The PDK used here is IHP SG13G2 with a modified .lib file: the timing, capacitance and power values were changed, while the .lef, .gds and wire RC files are unchanged. All results below are for the modified .lib, and differ from what the original PDK gives.

<file path="src/rtl/serial_mac_pkg.sv">
// Shared types and helpers for the bit-serial dot-product MAC.
package serial_mac_pkg;

  // Top-level sequencing states.
  typedef enum logic [1:0] {
    IDLE   = 2'd0,
    RUN    = 2'd1,
    REDUCE = 2'd2,
    HOLD   = 2'd3
  } mac_state_e;

  // Accumulator width: full lane product, room for summing all lanes, plus headroom.
  function automatic int acc_width(input int width, input int lanes, input int guard);
    return 2 * width + $clog2(lanes) + guard;
  endfunction

endpackage

</file>
<file path="src/rtl/serial_dot_mac_if.sv">
// Operand-in / result-out handshake bundle for serial_dot_mac.
interface serial_dot_mac_if #(
  parameter int WIDTH = 8,
  parameter int LANES = 16,
  parameter int GUARD = 8
);
  import serial_mac_pkg::*;

  localparam int ACC_W = acc_width(WIDTH, LANES, GUARD);

  logic                     in_valid;
  logic                     in_ready;
  logic [LANES*WIDTH-1:0]   a;
  logic [LANES*WIDTH-1:0]   b;
  logic                     signed_mode;
  logic                     accumulate;
  logic                     out_valid;
  logic                     out_ready;
  logic [ACC_W-1:0]         out;

  // Producer / consumer side (drives operands, takes results).
  modport master (
    output in_valid, a, b, signed_mode, accumulate, out_ready,
    input  in_ready, out_valid, out
  );

  // MAC side.
  modport slave (
    input  in_valid, a, b, signed_mode, accumulate, out_ready,
    output in_ready, out_valid, out
  );

endinterface

</file>
<file path="src/rtl/serial_mac_lane.sv">
// One shift-and-add multiplier lane; WIDTH step cycles give an exact 2*WIDTH product.
module serial_mac_lane #(
  parameter int WIDTH = 8
) (
  input  logic                 clk,
  input  logic                 reset_n,
  input  logic                 load,
  input  logic                 step,
  input  logic                 last,
  input  logic                 signed_mode,
  input  logic [WIDTH-1:0]     op_a,
  input  logic [WIDTH-1:0]     op_b,
  output logic [2*WIDTH-1:0]   product
);

  logic [2*WIDTH-1:0] mcand_r;
  logic [WIDTH-1:0]   mplier_r;
  logic [2*WIDTH-1:0] prod_r;
  logic               sgn_r;
  logic [2*WIDTH-1:0] ext_a_s;
  logic [2*WIDTH-1:0] prod_nxt_s;

  // Widen the multiplicand to the product width according to the operand mode.
  always_comb begin
    ext_a_s = {{WIDTH{1'b0}}, op_a};
    if (signed_mode) begin
      ext_a_s = {{WIDTH{op_a[WIDTH-1]}}, op_a};
    end else begin
      ext_a_s = {{WIDTH{1'b0}}, op_a};
    end
  end

  // Conditional add of the shifted multiplicand; the signed MSB weight is negative, so subtract.
  always_comb begin
    prod_nxt_s = prod_r;
    if (mplier_r[0]) begin
      if (last && sgn_r) begin
        prod_nxt_s = prod_r - mcand_r;
      end else begin
        prod_nxt_s = prod_r + mcand_r;
      end
    end else begin
      prod_nxt_s = prod_r;
    end
  end

  // Lane registers: load operands on acceptance, shift and accumulate on each step.
  always_ff @(posedge clk or negedge reset_n) begin
    if (!reset_n) begin
      mcand_r  <= {(2*WIDTH){1'b0}};
      mplier_r <= {WIDTH{1'b0}};
      prod_r   <= {(2*WIDTH){1'b0}};
      sgn_r    <= 1'b0;
    end else if (load) begin
      mcand_r  <= ext_a_s;
      mplier_r <= op_b;
      prod_r   <= {(2*WIDTH){1'b0}};
      sgn_r    <= signed_mode;
    end else if (step) begin
      mcand_r  <= {mcand_r[2*WIDTH-2:0], 1'b0};
      mplier_r <= {1'b0, mplier_r[WIDTH-1:1]};
      prod_r   <= prod_nxt_s;
    end
  end

  assign product = prod_r;

endmodule

</file>
<file path="src/rtl/serial_dot_mac.sv">
// Bit-serial dot-product MAC: LANES serial multipliers, one-cycle reduction, running accumulator.
module serial_dot_mac
  import serial_mac_pkg::*;
#(
  parameter int WIDTH = 8,
  parameter int LANES = 16,
  parameter int GUARD = 8
) (
  input logic            clk,
  input logic            reset_n,
  serial_dot_mac_if.slave bus
);

  localparam int ACC_W = acc_width(WIDTH, LANES, GUARD);
  localparam int CNT_W = $clog2(WIDTH);

  mac_state_e         state_r;
  mac_state_e         state_nxt_s;
  logic [CNT_W-1:0]   cnt_r;
  logic               load_s;
  logic               step_s;
  logic               last_s;
  logic               signed_r;
  logic               accumulate_r;
  logic               in_ready_r;
  logic               out_valid_r;
  logic [ACC_W-1:0]   acc_r;
  logic [ACC_W-1:0]   acc_base_s;
  logic [ACC_W-1:0]   acc_nxt_s;
  logic [2*WIDTH-1:0] prod_s [LANES];
  logic [ACC_W-1:0]   psum_s [LANES+1];

  assign last_s = (cnt_r == {CNT_W{1'b0}});

  // Next-state and per-cycle strobes for the shared sequencer.
  always_comb begin
    state_nxt_s = state_r;
    load_s      = 1'b0;
    step_s      = 1'b0;
    case (state_r)
      IDLE: begin
        if (bus.in_valid) begin
          state_nxt_s = RUN;
          load_s      = 1'b1;
        end else begin
          state_nxt_s = IDLE;
        end
      end
      RUN: begin
        step_s = 1'b1;
        if (last_s) begin
          state_nxt_s = REDUCE;
        end else begin
          state_nxt_s = RUN;
        end
      end
      REDUCE: state_nxt_s = HOLD;
      HOLD: begin
        if (bus.out_ready) begin
          state_nxt_s = IDLE;
        end else begin
          state_nxt_s = HOLD;
        end
      end
      default: state_nxt_s = IDLE;
    endcase
  end

  // State register plus registered handshake outputs decoded from the next state.
  always_ff @(posedge clk or negedge reset_n) begin
    if (!reset_n) begin
      state_r     <= IDLE;
      in_ready_r  <= 1'b1;
      out_valid_r <= 1'b0;
    end else begin
      state_r     <= state_nxt_s;
      in_ready_r  <= (state_nxt_s == IDLE);
      out_valid_r <= (state_nxt_s == HOLD);
    end
  end

  // Step counter and per-op mode flags captured at acceptance.
  always_ff @(posedge clk or negedge reset_n) begin
    if (!reset_n) begin
      cnt_r        <= {CNT_W{1'b0}};
      signed_r     <= 1'b0;
      accumulate_r <= 1'b0;
    end else if (load_s) begin
      cnt_r        <= CNT_W'(WIDTH - 1);
      signed_r     <= bus.signed_mode;
      accumulate_r <= bus.accumulate;
    end else if (step_s && !last_s) begin
      cnt_r        <= cnt_r - CNT_W'(1);
    end
  end

  assign psum_s[0] = {ACC_W{1'b0}};

  for (genvar j = 0; j < LANES; j++) begin : g_lane
    logic [ACC_W-1:0] ext_s;

    serial_mac_lane #(.WIDTH(WIDTH)) u_lane (
      .clk         (clk),
      .reset_n     (reset_n),
      .load        (load_s),
      .step        (step_s),
      .last        (last_s),
      .signed_mode (bus.signed_mode),
      .op_a        (bus.a[j*WIDTH +: WIDTH]),
      .op_b        (bus.b[j*WIDTH +: WIDTH]),
      .product     (prod_s[j])
    );

    // Extend this lane's product to accumulator width per the captured mode.
    always_comb begin
      ext_s = ACC_W'(prod_s[j]);
      if (signed_r) begin
        ext_s = ACC_W'($signed(prod_s[j]));
      end else begin
        ext_s = ACC_W'(prod_s[j]);
      end
    end

    assign psum_s[j+1] = psum_s[j] + ext_s;
  end

  // Select whether the lane sum starts fresh or adds onto the running value.
  always_comb begin
    acc_base_s = {ACC_W{1'b0}};
    if (accumulate_r) begin
      acc_base_s = acc_r;
    end else begin
      acc_base_s = {ACC_W{1'b0}};
    end
    acc_nxt_s = acc_base_s + psum_s[LANES];
  end

  // Accumulator updates only in REDUCE, otherwise holds its value (wraps modulo 2^ACC_W).
  always_ff @(posedge clk or negedge reset_n) begin
    if (!reset_n) begin
      acc_r <= {ACC_W{1'b0}};
    end else if (state_r == REDUCE) begin
      acc_r <= acc_nxt_s;
    end
  end

  assign bus.in_ready  = in_ready_r;
  assign bus.out_valid = out_valid_r;
  assign bus.out       = acc_r;

endmodule
</file>
<file path="src/flat_wrapper.sv">
// flat-port wrapper written by rule: the top's interface ports become plain ports
module serial_dot_mac_flat import serial_mac_pkg::*;
#(
  parameter int WIDTH = 8,
  parameter int LANES = 16,
  parameter int GUARD = 8
)
  (clk, reset_n, bus_in_valid, bus_a, bus_b, bus_signed_mode, bus_accumulate, bus_out_ready, bus_in_ready, bus_out_valid, bus_out);
  serial_dot_mac_if #(.WIDTH(WIDTH), .LANES(LANES), .GUARD(GUARD)) bus_i ();
  input logic clk;
  input logic reset_n;
  input wire logic [$bits(bus_i.in_valid)-1:0] bus_in_valid;
  input wire logic [$bits(bus_i.a)-1:0] bus_a;
  input wire logic [$bits(bus_i.b)-1:0] bus_b;
  input wire logic [$bits(bus_i.signed_mode)-1:0] bus_signed_mode;
  input wire logic [$bits(bus_i.accumulate)-1:0] bus_accumulate;
  input wire logic [$bits(bus_i.out_ready)-1:0] bus_out_ready;
  output wire logic [$bits(bus_i.in_ready)-1:0] bus_in_ready;
  output wire logic [$bits(bus_i.out_valid)-1:0] bus_out_valid;
  output wire logic [$bits(bus_i.out)-1:0] bus_out;
  assign bus_i.in_valid = bus_in_valid;
  assign bus_i.a = bus_a;
  assign bus_i.b = bus_b;
  assign bus_i.signed_mode = bus_signed_mode;
  assign bus_i.accumulate = bus_accumulate;
  assign bus_i.out_ready = bus_out_ready;
  assign bus_in_ready = bus_i.in_ready;
  assign bus_out_valid = bus_i.out_valid;
  assign bus_out = bus_i.out;
  serial_dot_mac #(.WIDTH(WIDTH), .LANES(LANES), .GUARD(GUARD)) u_core (.clk(clk), .reset_n(reset_n), .bus(bus_i));
endmodule
</file>
<file path="config.mk">
export PLATFORM = ihp-sg13g2
export DESIGN_NAME = serial_dot_mac_flat
export DESIGN_NICKNAME = d
export VERILOG_FILES = /design/src/rtl/serial_mac_pkg.sv /design/src/rtl/serial_dot_mac_if.sv /design/src/rtl/serial_mac_lane.sv /design/src/rtl/serial_dot_mac.sv /design/src/flat_wrapper.sv
export SDC_FILE = /design/constraint.sdc
export NUM_CORES = 2
export LEC_CHECK = 0
export BUFFER_PORTS_ARGS = -buffer_cell sg13g2_buf_1
export CAP_MARGIN = 30
export CORE_ASPECT_RATIO = 0.7
export CORE_MARGIN = 25
export CORE_UTILIZATION = 55
export DETAILED_ROUTE_END_ITERATION = 8
export HOLD_SLACK_MARGIN = 0.05
export LIB_FILES = /design/modified/sg13g2_stdcell_typ_1p20V_25C.lib
export PLACE_DENSITY = 0.81
export SLEW_MARGIN = 15
export SYNTH_ARGS = -nofsm -noshare
export SYNTH_HDL_FRONTEND = slang
export SYNTH_SLANG_ARGS = --single-unit
export TNS_END_PERCENT = 100
</file>
<file path="constraint.sdc">
create_clock -name clk -period 3 [get_ports clk]
set_clock_uncertainty 0.2 [all_clocks]
set_input_delay 0.6 -clock clk [delete_from_list [all_inputs] [get_ports clk]]
set_output_delay 0.6 -clock clk [all_outputs]
set_load 0.005 [all_outputs]
</file>
<file path="ihp-sg13g2_excerpts/config.mk">
# From ihp-sg13g2/config.mk (excerpt)
# A value set with ?= is a default, which the design's own settings replace.
export DONT_USE_CELLS += \
sg13g2_lgcp_1 \
sg13g2_sighold \
sg13g2_slgcp_1 \
sg13g2_dfrbp_2
export IO_PLACER_V ?= Metal2
export IO_PLACER_H ?= Metal3
export CORE_MARGIN ?= 17.5
export PLACE_DENSITY ?= 0.65
export MIN_ROUTING_LAYER    ?= Metal2
export MAX_ROUTING_LAYER    ?= Metal5
</file>
<file path="ihp-sg13g2_excerpts/tech.lef">
# From ihp-sg13g2/lef/sg13g2_tech.lef (excerpt)
LAYER Metal1
  TYPE ROUTING ;
  DIRECTION HORIZONTAL ;
  PITCH 0.42 ;
  WIDTH 0.16 ;
END Metal1
LAYER Metal2
  TYPE ROUTING ;
  DIRECTION VERTICAL ;
  PITCH 0.48 ;
  WIDTH 0.20 ;
END Metal2
LAYER Metal3
  TYPE ROUTING ;
  DIRECTION HORIZONTAL ;
  PITCH 0.42 ;
  WIDTH 0.20 ;
END Metal3
LAYER Metal4
  TYPE ROUTING ;
  DIRECTION VERTICAL ;
  PITCH 0.48 ;
  WIDTH 0.20 ;
END Metal4
LAYER Metal5
  TYPE ROUTING ;
  DIRECTION HORIZONTAL ;
  PITCH 0.42 ;
  WIDTH 0.20 ;
END Metal5
# From ihp-sg13g2/lef/sg13g2_stdcell.lef (excerpt)
SITE CoreSite
  CLASS CORE ;
  SIZE 0.48 BY 3.78 ;
END CoreSite
</file>
<file path="ihp-sg13g2_excerpts/setRC.tcl">
# From ihp-sg13g2/setRC.tcl (excerpt)
# kohm/um and pF/um, for estimates until the routed wires are extracted.
set_layer_rc -layer Metal2 -resistance 2.53519E-03 -capacitance 1.69121E-04
set_layer_rc -layer Metal3 -resistance 1.54329E-03 -capacitance 1.82832E-04
set_layer_rc -layer Metal4 -resistance 6.31424E-04 -capacitance 1.66454E-04
set_layer_rc -layer Metal5 -resistance 6.84051E-04 -capacitance 8.57431E-05
set_wire_rc -signal -resistance 2.07259E-03 -capacitance 1.73072E-04
set_wire_rc -clock -resistance 2.48603E-03 -capacitance 1.44812E-04
</file>
<file path="ihp-sg13g2_excerpts/modified/cells.lib">
/* modified .lib (not the original values) */
/* An excerpt, not the whole library; the values are the modified ones that the flow read. Cells:
   for some kinds of gate, the type with the most total area after synthesis. It also covers part of
   the worst setup path after synthesis. Some of that path's arcs have their delay table, with only
   the index points near the path's slews and loads. Where several tables fit an arc's edges, the
   slowest sets its delay; tables that set no delay on this path are left out. Further tables are
   examples, with their first few index points only. Other cells, attributes and tables are omitted.
   */
/* /design/modified/sg13g2_stdcell_typ_1p20V_25C.lib (modified) */
library (sg13g2_stdcell_typ_1p20V_25C) {
  delay_model : table_lookup;
  capacitive_load_unit (1,pf);
  leakage_power_unit : "1pW";
  time_unit : "1ns";
  voltage_unit : "1V";
  nom_voltage : 1.2;
  power_lut_template (POWER_7x7ds1) {
    variable_1 : input_transition_time;
    variable_2 : total_output_net_capacitance;
  }
  lu_table_template (TIMING_DELAY_7x7ds1) {
    variable_1 : input_net_transition;
    variable_2 : total_output_net_capacitance;
  }
  power_lut_template (passive_POWER_7x1ds1) {
    variable_1 : input_transition_time;
  }
  cell (sg13g2_a21oi_1) {
    area : 9.072;
    cell_leakage_power : 169.426;
    pin (Y) {
      direction : "output";
      function : "!((A1*A2)+B1)";
    }
    pin (A1) {
      direction : "input";
      capacitance : 0.00256183;
      rise_capacitance : 0.00253803;
      fall_capacitance : 0.00258563;
    }
    pin (A2) {
      direction : "input";
      capacitance : 0.00259207;
      rise_capacitance : 0.00263145;
      fall_capacitance : 0.00255269;
    }
    pin (B1) {
      direction : "input";
      capacitance : 0.00244655;
      rise_capacitance : 0.00250648;
      fall_capacitance : 0.00238662;
    }
  }
  cell (sg13g2_a21oi_2) {
    area : 14.5152;
    pin (Y) {
      direction : "output";
      function : "!((A1*A2)+B1)";
      timing () {
        related_pin : "B1";
        timing_sense : negative_unate;
        timing_type : combinational;
        when : "(A1 * !A2)";
        cell_fall (TIMING_DELAY_7x7ds1) {
          index_1 ("0.0186, 0.0966");
          index_2 ("0.001, 0.0468");
          values ( \
            "0.0136276, 0.0502587", \
            "0.0268344, 0.0815918" \
          );
        }
      }
    }
    pin (A1) {
      direction : "input";
      capacitance : 0.00494108;
      rise_capacitance : 0.00489439;
      fall_capacitance : 0.00498777;
    }
    pin (A2) {
      direction : "input";
      capacitance : 0.00516824;
      rise_capacitance : 0.00524566;
      fall_capacitance : 0.00509082;
    }
    pin (B1) {
      direction : "input";
      capacitance : 0.00479409;
      rise_capacitance : 0.0049144;
      fall_capacitance : 0.00467378;
    }
  }
  cell (sg13g2_and2_1) {
    area : 9.072;
    cell_leakage_power : 210.543;
    pin (X) {
      direction : "output";
      function : "(A*B)";
    }
    pin (A) {
      direction : "input";
      capacitance : 0.00226288;
      rise_capacitance : 0.00226449;
      fall_capacitance : 0.00226126;
    }
    pin (B) {
      direction : "input";
      capacitance : 0.00225715;
      rise_capacitance : 0.00230465;
      fall_capacitance : 0.00220964;
    }
  }
  cell (sg13g2_and4_2) {
    area : 16.3296;
    pin (X) {
      direction : "output";
      function : "(A*B*C*D)";
      timing () {
        related_pin : "A";
        timing_sense : positive_unate;
        timing_type : combinational;
        cell_rise (TIMING_DELAY_7x7ds1) {
          index_1 ("0.0186, 0.0966, 0.174");
          index_2 ("0.001, 0.0468, 0.078");
          values ( \
            "0.115239, 0.195839, 0.234098", \
            "0.141123, 0.2219, 0.260404", \
            "0.16404, 0.245437, 0.283976" \
          );
        }
      }
    }
    pin (A) {
      direction : "input";
      capacitance : 0.00211257;
      rise_capacitance : 0.00210481;
      fall_capacitance : 0.00212034;
    }
    pin (B) {
      direction : "input";
      capacitance : 0.0022184;
      rise_capacitance : 0.00225323;
      fall_capacitance : 0.00218357;
    }
    pin (C) {
      direction : "input";
      capacitance : 0.00221645;
      rise_capacitance : 0.00225952;
      fall_capacitance : 0.00217337;
    }
    pin (D) {
      direction : "input";
      capacitance : 0.00222242;
      rise_capacitance : 0.00227387;
      fall_capacitance : 0.00217097;
    }
  }
  cell (sg13g2_buf_1) {
    area : 7.2576;
    cell_leakage_power : 184.229;
    pin (X) {
      direction : "output";
      function : "A";
    }
    pin (A) {
      direction : "input";
      capacitance : 0.00221812;
      rise_capacitance : 0.00224688;
      fall_capacitance : 0.00218937;
    }
  }
  cell (sg13g2_buf_4) {
    area : 14.5152;
    pin (X) {
      direction : "output";
      function : "A";
      timing () {
        related_pin : "A";
        timing_sense : positive_unate;
        timing_type : combinational;
        cell_rise (TIMING_DELAY_7x7ds1) {
          index_1 ("0.0186, 0.0966, 0.174");
          index_2 ("0.001, 0.0936, 0.156");
          values ( \
            "0.0439349, 0.0908126, 0.118106", \
            "0.0697884, 0.117399, 0.144551", \
            "0.0880828, 0.137227, 0.164274" \
          );
        }
      }
    }
    pin (A) {
      direction : "input";
      capacitance : 0.00362811;
      rise_capacitance : 0.00378202;
      fall_capacitance : 0.00347421;
    }
  }
  cell (sg13g2_dfrbpq_1) {
    area : 48.9888;
    cell_leakage_power : 888.298;
    pin (Q) {
      direction : "output";
      function : "IQ";
      timing () {
        related_pin : "CLK";
        timing_sense : non_unate;
        timing_type : rising_edge;
        cell_fall (TIMING_DELAY_7x7ds1) {
          index_1 ("0.0186, 0.0966, 0.174");
          index_2 ("0.001, 0.0234");
          values ( \
            "0.0956567, 0.129653", \
            "0.118974, 0.153049", \
            "0.13465, 0.168706" \
          );
        }
      }
    }
    pin (CLK) {
      direction : "input";
      capacitance : 0.00340671;
      rise_capacitance : 0.0036523;
      fall_capacitance : 0.00312018;
      internal_power () {
        rise_power (passive_POWER_7x1ds1) {
          index_1 ("0.0186, 0.0966");
          values ( \
            "0.0183377, 0.0176964" \
          );
        }
      }
    }
    pin (D) {
      direction : "input";
      capacitance : 0.00174613;
      rise_capacitance : 0.00173372;
      fall_capacitance : 0.00175856;
    }
    pin (RESET_B) {
      direction : "input";
      capacitance : 0.00625659;
      rise_capacitance : 0.00626881;
      fall_capacitance : 0.00624641;
    }
    ff (IQ,IQN) {
      clear : "RESET_B'";
      clocked_on : "CLK";
      next_state : "D";
    }
  }
  cell (sg13g2_inv_1) {
    area : 5.4432;
    cell_leakage_power : 114.666;
    pin (Y) {
      direction : "output";
      function : "!(A)";
      timing () {
        related_pin : "A";
        timing_sense : negative_unate;
        timing_type : combinational;
        cell_rise (TIMING_DELAY_7x7ds1) {
          index_1 ("0.0186, 0.0966, 0.174");
          index_2 ("0.001, 0.0234");
          values ( \
            "0.0166574, 0.0687665", \
            "0.0322651, 0.103177", \
            "0.040062, 0.130434" \
          );
        }
      }
    }
    pin (A) {
      direction : "input";
      capacitance : 0.00309685;
      rise_capacitance : 0.00315274;
      fall_capacitance : 0.00304097;
    }
  }
  cell (sg13g2_mux2_1) {
    area : 18.144;
    cell_leakage_power : 384.289;
    pin (X) {
      direction : "output";
      function : "(!S*A0)+(S*A1)";
      timing () {
        related_pin : "A0";
        timing_sense : positive_unate;
        timing_type : combinational;
        cell_rise (TIMING_DELAY_7x7ds1) {
          index_1 ("0.0186, 0.0966, 0.174");
          index_2 ("0.001, 0.0234");
          values ( \
            "0.0427694, 0.0810001", \
            "0.0619949, 0.100406", \
            "0.0750777, 0.113972" \
          );
        }
      }
    }
    pin (A0) {
      direction : "input";
      capacitance : 0.00255811;
      rise_capacitance : 0.00259717;
      fall_capacitance : 0.00251903;
    }
    pin (A1) {
      direction : "input";
      capacitance : 0.00265384;
      rise_capacitance : 0.00269275;
      fall_capacitance : 0.00261493;
    }
    pin (S) {
      direction : "input";
      capacitance : 0.00464629;
      rise_capacitance : 0.00468886;
      fall_capacitance : 0.00460371;
    }
  }
  cell (sg13g2_nand2_1) {
    area : 7.2576;
    cell_leakage_power : 70.6837;
    pin (Y) {
      direction : "output";
      function : "!(A*B)";
    }
    pin (A) {
      direction : "input";
      capacitance : 0.00279935;
      rise_capacitance : 0.00283981;
      fall_capacitance : 0.00275889;
    }
    pin (B) {
      direction : "input";
      capacitance : 0.00288878;
      rise_capacitance : 0.00300315;
      fall_capacitance : 0.00277439;
    }
  }
  cell (sg13g2_nand4_1) {
    area : 10.8864;
    pin (Y) {
      direction : "output";
      function : "!(A*B*C*D)";
      timing () {
        related_pin : "B";
        timing_sense : negative_unate;
        timing_type : combinational;
        cell_fall (TIMING_DELAY_7x7ds1) {
          index_1 ("0.0186, 0.0966");
          index_2 ("0.001, 0.0234, 0.039");
          values ( \
            "0.0370361, 0.129583, 0.193197", \
            "0.0504943, 0.146237, 0.210163" \
          );
        }
      }
    }
    pin (A) {
      direction : "input";
      capacitance : 0.0027849;
      rise_capacitance : 0.0028154;
      fall_capacitance : 0.00275439;
    }
    pin (B) {
      direction : "input";
      capacitance : 0.00292003;
      rise_capacitance : 0.00301377;
      fall_capacitance : 0.00282628;
    }
    pin (C) {
      direction : "input";
      capacitance : 0.0029382;
      rise_capacitance : 0.00304427;
      fall_capacitance : 0.00283213;
    }
    pin (D) {
      direction : "input";
      capacitance : 0.00290936;
      rise_capacitance : 0.00302763;
      fall_capacitance : 0.0027911;
    }
  }
  cell (sg13g2_nor2_1) {
    area : 7.2576;
    cell_leakage_power : 117.751;
    pin (Y) {
      direction : "output";
      function : "!(A+B)";
    }
    pin (A) {
      direction : "input";
      capacitance : 0.00285824;
      rise_capacitance : 0.00283145;
      fall_capacitance : 0.00288503;
    }
    pin (B) {
      direction : "input";
      capacitance : 0.00274392;
      rise_capacitance : 0.0028132;
      fall_capacitance : 0.00267462;
    }
  }
  cell (sg13g2_nor3_2) {
    area : 16.3296;
    pin (Y) {
      direction : "output";
      function : "!(A+B+C)";
      timing () {
        related_pin : "B";
        timing_sense : negative_unate;
        timing_type : combinational;
        cell_fall (TIMING_DELAY_7x7ds1) {
          index_1 ("0.0186, 0.0966");
          index_2 ("0.001, 0.0468, 0.078");
          values ( \
            "0.0140379, 0.0426804, 0.0614315", \
            "0.0286267, 0.0679909, 0.0880724" \
          );
        }
      }
    }
    pin (A) {
      direction : "input";
      capacitance : 0.00541411;
      rise_capacitance : 0.00535228;
      fall_capacitance : 0.00547594;
    }
    pin (B) {
      direction : "input";
      capacitance : 0.00540669;
      rise_capacitance : 0.00540514;
      fall_capacitance : 0.00540823;
    }
    pin (C) {
      direction : "input";
      capacitance : 0.00523754;
      rise_capacitance : 0.00539856;
      fall_capacitance : 0.00507651;
    }
  }
  cell (sg13g2_o21ai_1) {
    area : 9.072;
    cell_leakage_power : 149.435;
    pin (Y) {
      direction : "output";
      function : "!((A1+A2)*B1)";
      timing () {
        related_pin : "B1";
        timing_sense : negative_unate;
        timing_type : combinational;
        when : "(!A1 * A2)";
        cell_fall (TIMING_DELAY_7x7ds1) {
          index_1 ("0.0966, 0.174, 0.3294");
          index_2 ("0.001, 0.0234");
          values ( \
            "0.030278, 0.0972939", \
            "0.0367903, 0.117208", \
            "0.0451223, 0.147917" \
          );
        }
      }
      internal_power () {
        related_pin : "B1";
        rise_power (POWER_7x7ds1) {
          index_1 ("0.0186, 0.0966, 0.174");
          index_2 ("0.001, 0.0234, 0.039");
          values ( \
            "0.00160531, 0.00209212, 0.00208489", \
            "0.00145993, 0.00186839, 0.00190533", \
            "0.00160048, 0.00173127, 0.00186052" \
          );
        }
      }
    }
    pin (A1) {
      direction : "input";
      capacitance : 0.00377614;
      rise_capacitance : 0.00387988;
      fall_capacitance : 0.00367239;
    }
    pin (A2) {
      direction : "input";
      capacitance : 0.00374147;
      rise_capacitance : 0.00395084;
      fall_capacitance : 0.0035321;
    }
    pin (B1) {
      direction : "input";
      capacitance : 0.00359479;
      rise_capacitance : 0.00369557;
      fall_capacitance : 0.003494;
    }
  }
  cell (sg13g2_or2_1) {
    area : 9.072;
    cell_leakage_power : 196.47;
    pin (X) {
      direction : "output";
      function : "(A+B)";
      timing () {
        related_pin : "A";
        timing_sense : positive_unate;
        timing_type : combinational;
        cell_fall (TIMING_DELAY_7x7ds1) {
          index_1 ("0.0186, 0.0966");
          index_2 ("0.001, 0.0234");
          values ( \
            "0.0927283, 0.157376", \
            "0.122088, 0.187558" \
          );
        }
      }
    }
    pin (A) {
      direction : "input";
      capacitance : 0.00298719;
      rise_capacitance : 0.00297575;
      fall_capacitance : 0.00299861;
    }
    pin (B) {
      direction : "input";
      capacitance : 0.00277952;
      rise_capacitance : 0.00284224;
      fall_capacitance : 0.00271678;
    }
  }
  cell (sg13g2_xnor2_1) {
    area : 14.5152;
    cell_leakage_power : 206.453;
    pin (Y) {
      direction : "output";
      function : "!(A^B)";
      timing () {
        related_pin : "A";
        timing_sense : non_unate;
        timing_type : combinational;
        cell_rise (TIMING_DELAY_7x7ds1) {
          index_1 ("0.0186, 0.0966, 0.174");
          index_2 ("0.001, 0.0234");
          values ( \
            "0.0299179, 0.102528", \
            "0.0450658, 0.120221", \
            "0.054476, 0.135502" \
          );
        }
      }
      internal_power () {
        related_pin : "B";
        rise_power (POWER_7x7ds1) {
          index_1 ("0.0186, 0.0966");
          index_2 ("0.001, 0.0234");
          values ( \
            "0.00827285, 0.00823846", \
            "0.00792217, 0.00808612" \
          );
        }
      }
    }
    pin (A) {
      direction : "input";
      capacitance : 0.00702724;
      rise_capacitance : 0.00706873;
      fall_capacitance : 0.00698575;
    }
    pin (B) {
      direction : "input";
      capacitance : 0.00636039;
      rise_capacitance : 0.00638701;
      fall_capacitance : 0.00633376;
    }
  }
}
</file>
# results with the modified .lib
Cells and area after synthesis, for the excerpt's cell types
{ "synth_cells_by_type": {"columns": ["cell", "n", "area_um2"], "rows": [
  ["dfrbpq_1", 677, 33165.4],
  ["o21ai_1", 1149, 10423.7],
  ["xnor2_1", 700, 10160.6],
  ["nand2_1", 1041, 7555.2],
  ["buf_1", 961, 6974.6],
  ["a21oi_1", 597, 5416.0],
  ["nor2_1", 597, 4332.8],
  ["inv_1", 488, 2656.3],
  ["and2_1", 269, 2440.4],
  ["or2_1", 110, 997.9],
  ["mux2_1", 46, 834.6],
  ["nand4_1", 73, 794.7],
  ["buf_4", 45, 653.2],
  ["a21oi_2", 9, 130.6],
  ["and4_2", 2, 32.7],
  ["nor3_2", 2, 32.7],
  ["other types (21)", 1981, 21968.8],
  ["total", 8747, 108570.1]
]} }

Cell delays on the worst setup path before layout
OpenSTA, ideal clock, no wires.
{ "synth_launch": {"path_type": "register to register", "launch_clock_arrival_ns": 0.0000} }
{ "synth_arcs": {"columns": ["cell", "pins", "edge_in_out", "in_slew_ns", "output_load_pF", "cell_delay_ns", "t_out_ns"], "rows": [
  ["dfrbpq_1", "CLK to Q", "rise to fall", 0.0000, 0.0164, 0.1135, 0.1135],
  ["buf_16", "A to X", "fall to fall", 0.0364, 0.0250, 0.0470, 0.1605],
  ["o21ai_1", "A1 to Y", "fall to rise", 0.0132, 0.0026, 0.0449, 0.2054],
  ["buf_2", "A to X", "rise to rise", 0.0368, 0.0106, 0.0494, 0.2548],
  ["and4_2", "B to X", "rise to rise", 0.0213, 0.0070, 0.1376, 0.3924],
  ["or3_2", "C to X", "rise to rise", 0.0402, 0.0070, 0.0870, 0.4794],
  ["and4_2", "A to X", "rise to rise", 0.0313, 0.0070, 0.1300, 0.6094],
  ["or3_1", "C to X", "rise to rise", 0.0403, 0.0038, 0.0747, 0.6841],
  ["buf_4", "A to X", "rise to rise", 0.0288, 0.0122, 0.0530, 0.7371],
  ["and4_1", "B to X", "rise to rise", 0.0187, 0.0054, 0.1166, 0.8537],
  ["nor3_2", "B to Y", "rise to fall", 0.0390, 0.0095, 0.0237, 0.8774],
  ["or2_1", "A to X", "fall to fall", 0.0190, 0.0070, 0.1101, 0.9876],
  ["[... 3 more ...]", null, null, null, null, null, null],
  ["o21ai_1", "B1 to Y", "rise to fall", 0.0966, 0.0025, 0.0348, 1.2481],
  ["a221oi_1", "B2 to Y", "fall to rise", 0.0248, 0.0069, 0.1100, 1.3582],
  ["o21ai_1", "A1 to Y", "rise to fall", 0.1050, 0.0035, 0.0511, 1.4093],
  ["buf_4", "A to X", "fall to fall", 0.0292, 0.0164, 0.0485, 1.4578],
  ["a221oi_1", "B2 to Y", "fall to rise", 0.0174, 0.0038, 0.0895, 1.5473],
  ["buf_4", "A to X", "rise to rise", 0.0796, 0.0175, 0.0726, 1.6199],
  ["o21ai_1", "A2 to Y", "rise to fall", 0.0230, 0.0090, 0.0440, 1.6640],
  ["o21ai_1", "A1 to Y", "fall to rise", 0.0437, 0.0094, 0.0799, 1.7438],
  ["a21oi_2", "B1 to Y", "rise to fall", 0.0762, 0.0102, 0.0335, 1.7773],
  ["o21ai_1", "A1 to Y", "fall to rise", 0.0339, 0.0105, 0.0822, 1.8595],
  ["or2_1", "A to X", "rise to rise", 0.0821, 0.0030, 0.0926, 1.9520],
  ["nand4_1", "B to Y", "rise to fall", 0.0255, 0.0018, 0.0414, 1.9934]
]} }
{ "synth_capture": {"arrival_ns": 1.9934, "t_required_ns": 2.7245, "path_slack_ns": 0.7311} }

# results with the modified .lib
==> results.toml <==
[cts]
worst_skew_pair.late_latency_ns = 0.22
cts.sinks = 677
cts.reportedPaths.clkPinSlew_ns = 0.02
cts_root_buffer = "buf_16"
cts_made_buffers = 102
cts_max_path_buffers = 3
h_tree_level_count = 4
tritoncts_clock_tree = "built"

[yosys]
ys_seq_area_share_pct = 30.5
synth_top_cells_by_area = "dfrbpq_1 31%, o21ai_1 9.6%, xnor2_1 9.4%"
avgSynthCellArea_um2 = 12.4
yosys.area.top_type = "dfrbpq_1"
syn-instance-count = 8747
synth.cell_area_mm2 = 0.109
postSynth.topFlopCell = "dfrbpq_1"
yosys_warnings = 1
synth_top_cell_area_share_pct = 30.5
mappedNetlistNets = 9009
synth.ff_latch_count = 677
synth_cell_types = 37

[critical_path]
crit_path_top_delay_cell = "xnor2_1"
worst_ep_arrival_time_ns = 2.73
crit_path_buffers_inverters = 1
crit_path_start_kind = "flop"
capturing_instance_or_port_of_the_critical_path = "u_core.bus.out[27]$_DFFE_PN0P_"
worst_path_dominant_cell_family = "compound AO/OA/AOI/OAI gates"
critical_path_cell_count = 22
timing.reg2reg.setup_slack_ns = 0.20
crit_path_max_fanout = 6
worstSetupPathType = "reg2reg"
regToRegEndpoint = "u_core.bus.out[27]$_DFFE_PN0P_"
worstRegToRegCells = 22
max_stage_delay_ns = 0.21
worstPathRequired_ns = 2.93
critical-path-top-cell-by-count = "o21ai_1"
timing.rr.start = "u_core.g_lane[14].u_lane.product[1]$_DFFE_PN0P_"
timing.critical_path.from = "u_core.g_lane[14].u_lane.product[1]$_DFFE_PN0P_"
path_cells = "xor2_1 -> xnor2_1 -> or2_1 -> a22oi_1 -> o21ai_1 -> nand4_1 -> a221oi_1 -> or4_1 -> nand4_1 -> xnor2_1 -> nand3_1 -> o21ai_1 -> a221oi_1 -> o21ai_1 -> a221oi_1 -> buf_1 -> o21ai_1 -> o21ai_1 -> a21oi_2 -> o21ai_1 -> or2_1 -> nand4_1"
critPathCaptureType = "flop"

[sta]
period_minus_slack_ns = 2.80
worst_slew_pin_tran_ns = 0.611
finalHoldViolations = 0
final_min_period_over_clock_period_pct = 93.2
layout_setup_ws_ns = 0.205
slew-limit-headroom_pct = 75.6
finalSetupViolCount = 0
maximum_clock_frequency_ghz = 0.358
drv_slew = 0
fanout_violations = 1
worst_hold_slack_ns = 0.0252

[global_route]
antenna_found_initial = 1
groute.usage.overall_pct = 14.1
number_of_global_route_vias_before_repair = 60100
grt_pass1_wl_um = 421000
grt_max_degree = 17
grt.overflow.total = 0

[floorplanning]
fp-row-count = 97
core_region_area_mm2 = 0.194
die_h_um = 422
io-pin-count = 292
die_width_um = 581
tap_cells = 0
initial_utilization_pct = 55.8
die_area_mm2 = 0.245

[cells_and_area]
seq_area_mm2 = 0.0332
final_net_count = 9546
finish.instance_area_mm2 = 0.122
num_antenna_cells = 0
mostFrequentLayoutCells = "1149 x o21ai_1, 1041 x nand2_1, 929 x buf_1"
fraction_of_final_layout_cells_sized_beyond_drive_strength_1_pct = 1.72
area.growth.synth_to_final_pct = 12.3
final-instance-count-excl-fill = 9294
multi_input_area_mm2 = 0.0634
mostFrequentLayoutCell = "o21ai_1"
fillCellCount = 9733

[placement]
finalWeightedCongestion = 0.544
placed_cells_incl_taps = 8530
dp_hpwl_um = 206000
io_buffer_count = 291
place_area_mm2 = 0.106
post-place-ws_ns = 0.245

[routing]
drc = 0
route.detailed.vias_per_inst = 6.88
post_drt_wl_per_cell_um = 29.8
dr_total_vias = 64000
routed_wl_um = 277000
dr.pass1.iters = 6
drtAntennaViolNets = 0
initialDrtViolationCount = 5301

[hold_path]
timing.hold.worst.start = "u_core.g_lane[3].u_lane.mcand_r[9]$_DFFE_PN0P_"
hp-class = "reg2reg"

[outcome]
outcome = "finished, violations left"
violations = "max-fanout violations"

[job]
cap_violations = 0
[what timing repair did]
item	4_1_cts	5_1_grt
setup buffers	0	4
gates resized for setup	0	3
endpoints found under the hold margin	516	0
hold buffers	646	0
setup endpoints to repair	0	2
[cell type report]
class                   count  area share [%]
multi-input cells        6413            52.0
inverters                 489            2.18
clock buffers             113            4.20
repair buffers           1601            14.4
clock inverters             1         0.00893
flip-flops and latches    677            27.2
[registers in the layout (all words and copies together) (netlist names)]
signal / count
u_core.cnt_r: 3
u_core.bus.out: 28
u_core.bus.out_valid: 1
u_core.state_r: 2
u_core.signed_r: 1
u_core.bus.in_ready: 1
u_core.g_lane.u_lane.mcand_r: 256
u_core.g_lane.u_lane.mplier_r: 128
u_core.accumulate_r: 1
u_core.g_lane.u_lane.product: 256
[worst reg2reg max path, stage delays in order (launching register included)]
cell and delay, ns:
dfrbpq_1 0.15, xor2_1 0.08, xnor2_1 0.21, or2_1 0.16, a22oi_1 0.07, o21ai_1 0.11, nand4_1 0.08, a221oi_1 0.21
or4_1 0.17, nand4_1 0.06, xnor2_1 0.09, nand3_1 0.04, o21ai_1 0.03, a221oi_1 0.16, o21ai_1 0.13, a221oi_1 0.14
buf_1 0.13, o21ai_1 0.08, o21ai_1 0.11, a21oi_2 0.05, o21ai_1 0.11, or2_1 0.11, nand4_1 0.05
[stage by stage]
stage                     utilization (%)  setup TNS [ns]
after detailed placement             54.6               0
after floorplan                         -               0
after global routing                 62.7        -0.00601
after CTS                            62.7               0
final                                62.7               0
after global placement               54.6               0
[worst min path at each step]
| stage | cells after the start | end | slack (ns) |
|---|---|---|---|
| CTS | 3 | u_core.g_lane[11].u_lane.product[6]$_DFFE_PN0P_ | 0.05 |
| detailed placement | 2 | u_core.g_lane[8].u_lane.mplier_r[1]$_DFFE_PN0P_ | -0.04 |
| finish | 2 | u_core.g_lane[3].u_lane.mcand_r[10]$_DFFE_PN0P_ | 0.03 |
| global route | 2 | u_core.g_lane[3].u_lane.mcand_r[10]$_DFFE_PN0P_ | 0.06 |
| global placement | 2 | u_core.g_lane[4].u_lane.mplier_r[4]$_DFFE_PN0P_ | -0.04 |
| floorplan | 2 | u_core.g_lane[0].u_lane.mplier_r[2]$_DFFE_PN0P_ | -0.05 |
[cell usage after synthesis (9+ instances only)]
cell      instances
o21ai_1        1149
nand2_1        1041
buf_1           961
xnor2_1         700
dfrbpq_1        677
a21oi_1         597
nor2_1          597
inv_1           488
a22oi_1         384
and2_1          269
xor2_1          212
nand3_1         211
nand2b_1        206
nor3_1          199
a21o_1          193
buf_2           148
nor2b_1         111
or2_1           110
nand4_1          73
a221oi_1         72
or3_1            69
nor4_1           58
mux2_1           46
buf_4            45
and3_1           36
and4_1           28
nand3b_1         18
or4_1            17
buf_8            12
a21oi_2           9
[cell families (layout without fill, tap and decap cells)]
family / count (synthesis) / in the layout / synth area share (%)
AND/OR/NAND/NOR: 3051 / 3051 / 23.7
AO/OA/AOI/OAI: 2404 / 2404 / 21.8
buffers and inverters: 1657 / 2204 / 11.1
XOR/XNOR: 912 / 912 / 12.2
flip-flops: 677 / 677 / 30.5
multiplexers: 46 / 46 / 0.769
[routing by layer]
layer,vias to the layer above,GRT usage (%),wire [µm]
Metal5,-,0.124,1380
Metal4,116,1.30,24400
Metal3,3671,23.0,124000
Metal2,29700,32.9,127000
Metal1,30500,-,-
Power is left out: the tool's default activity adds up to more than one toggle a clock period on the data nets, which glitch-free logic cannot reach.
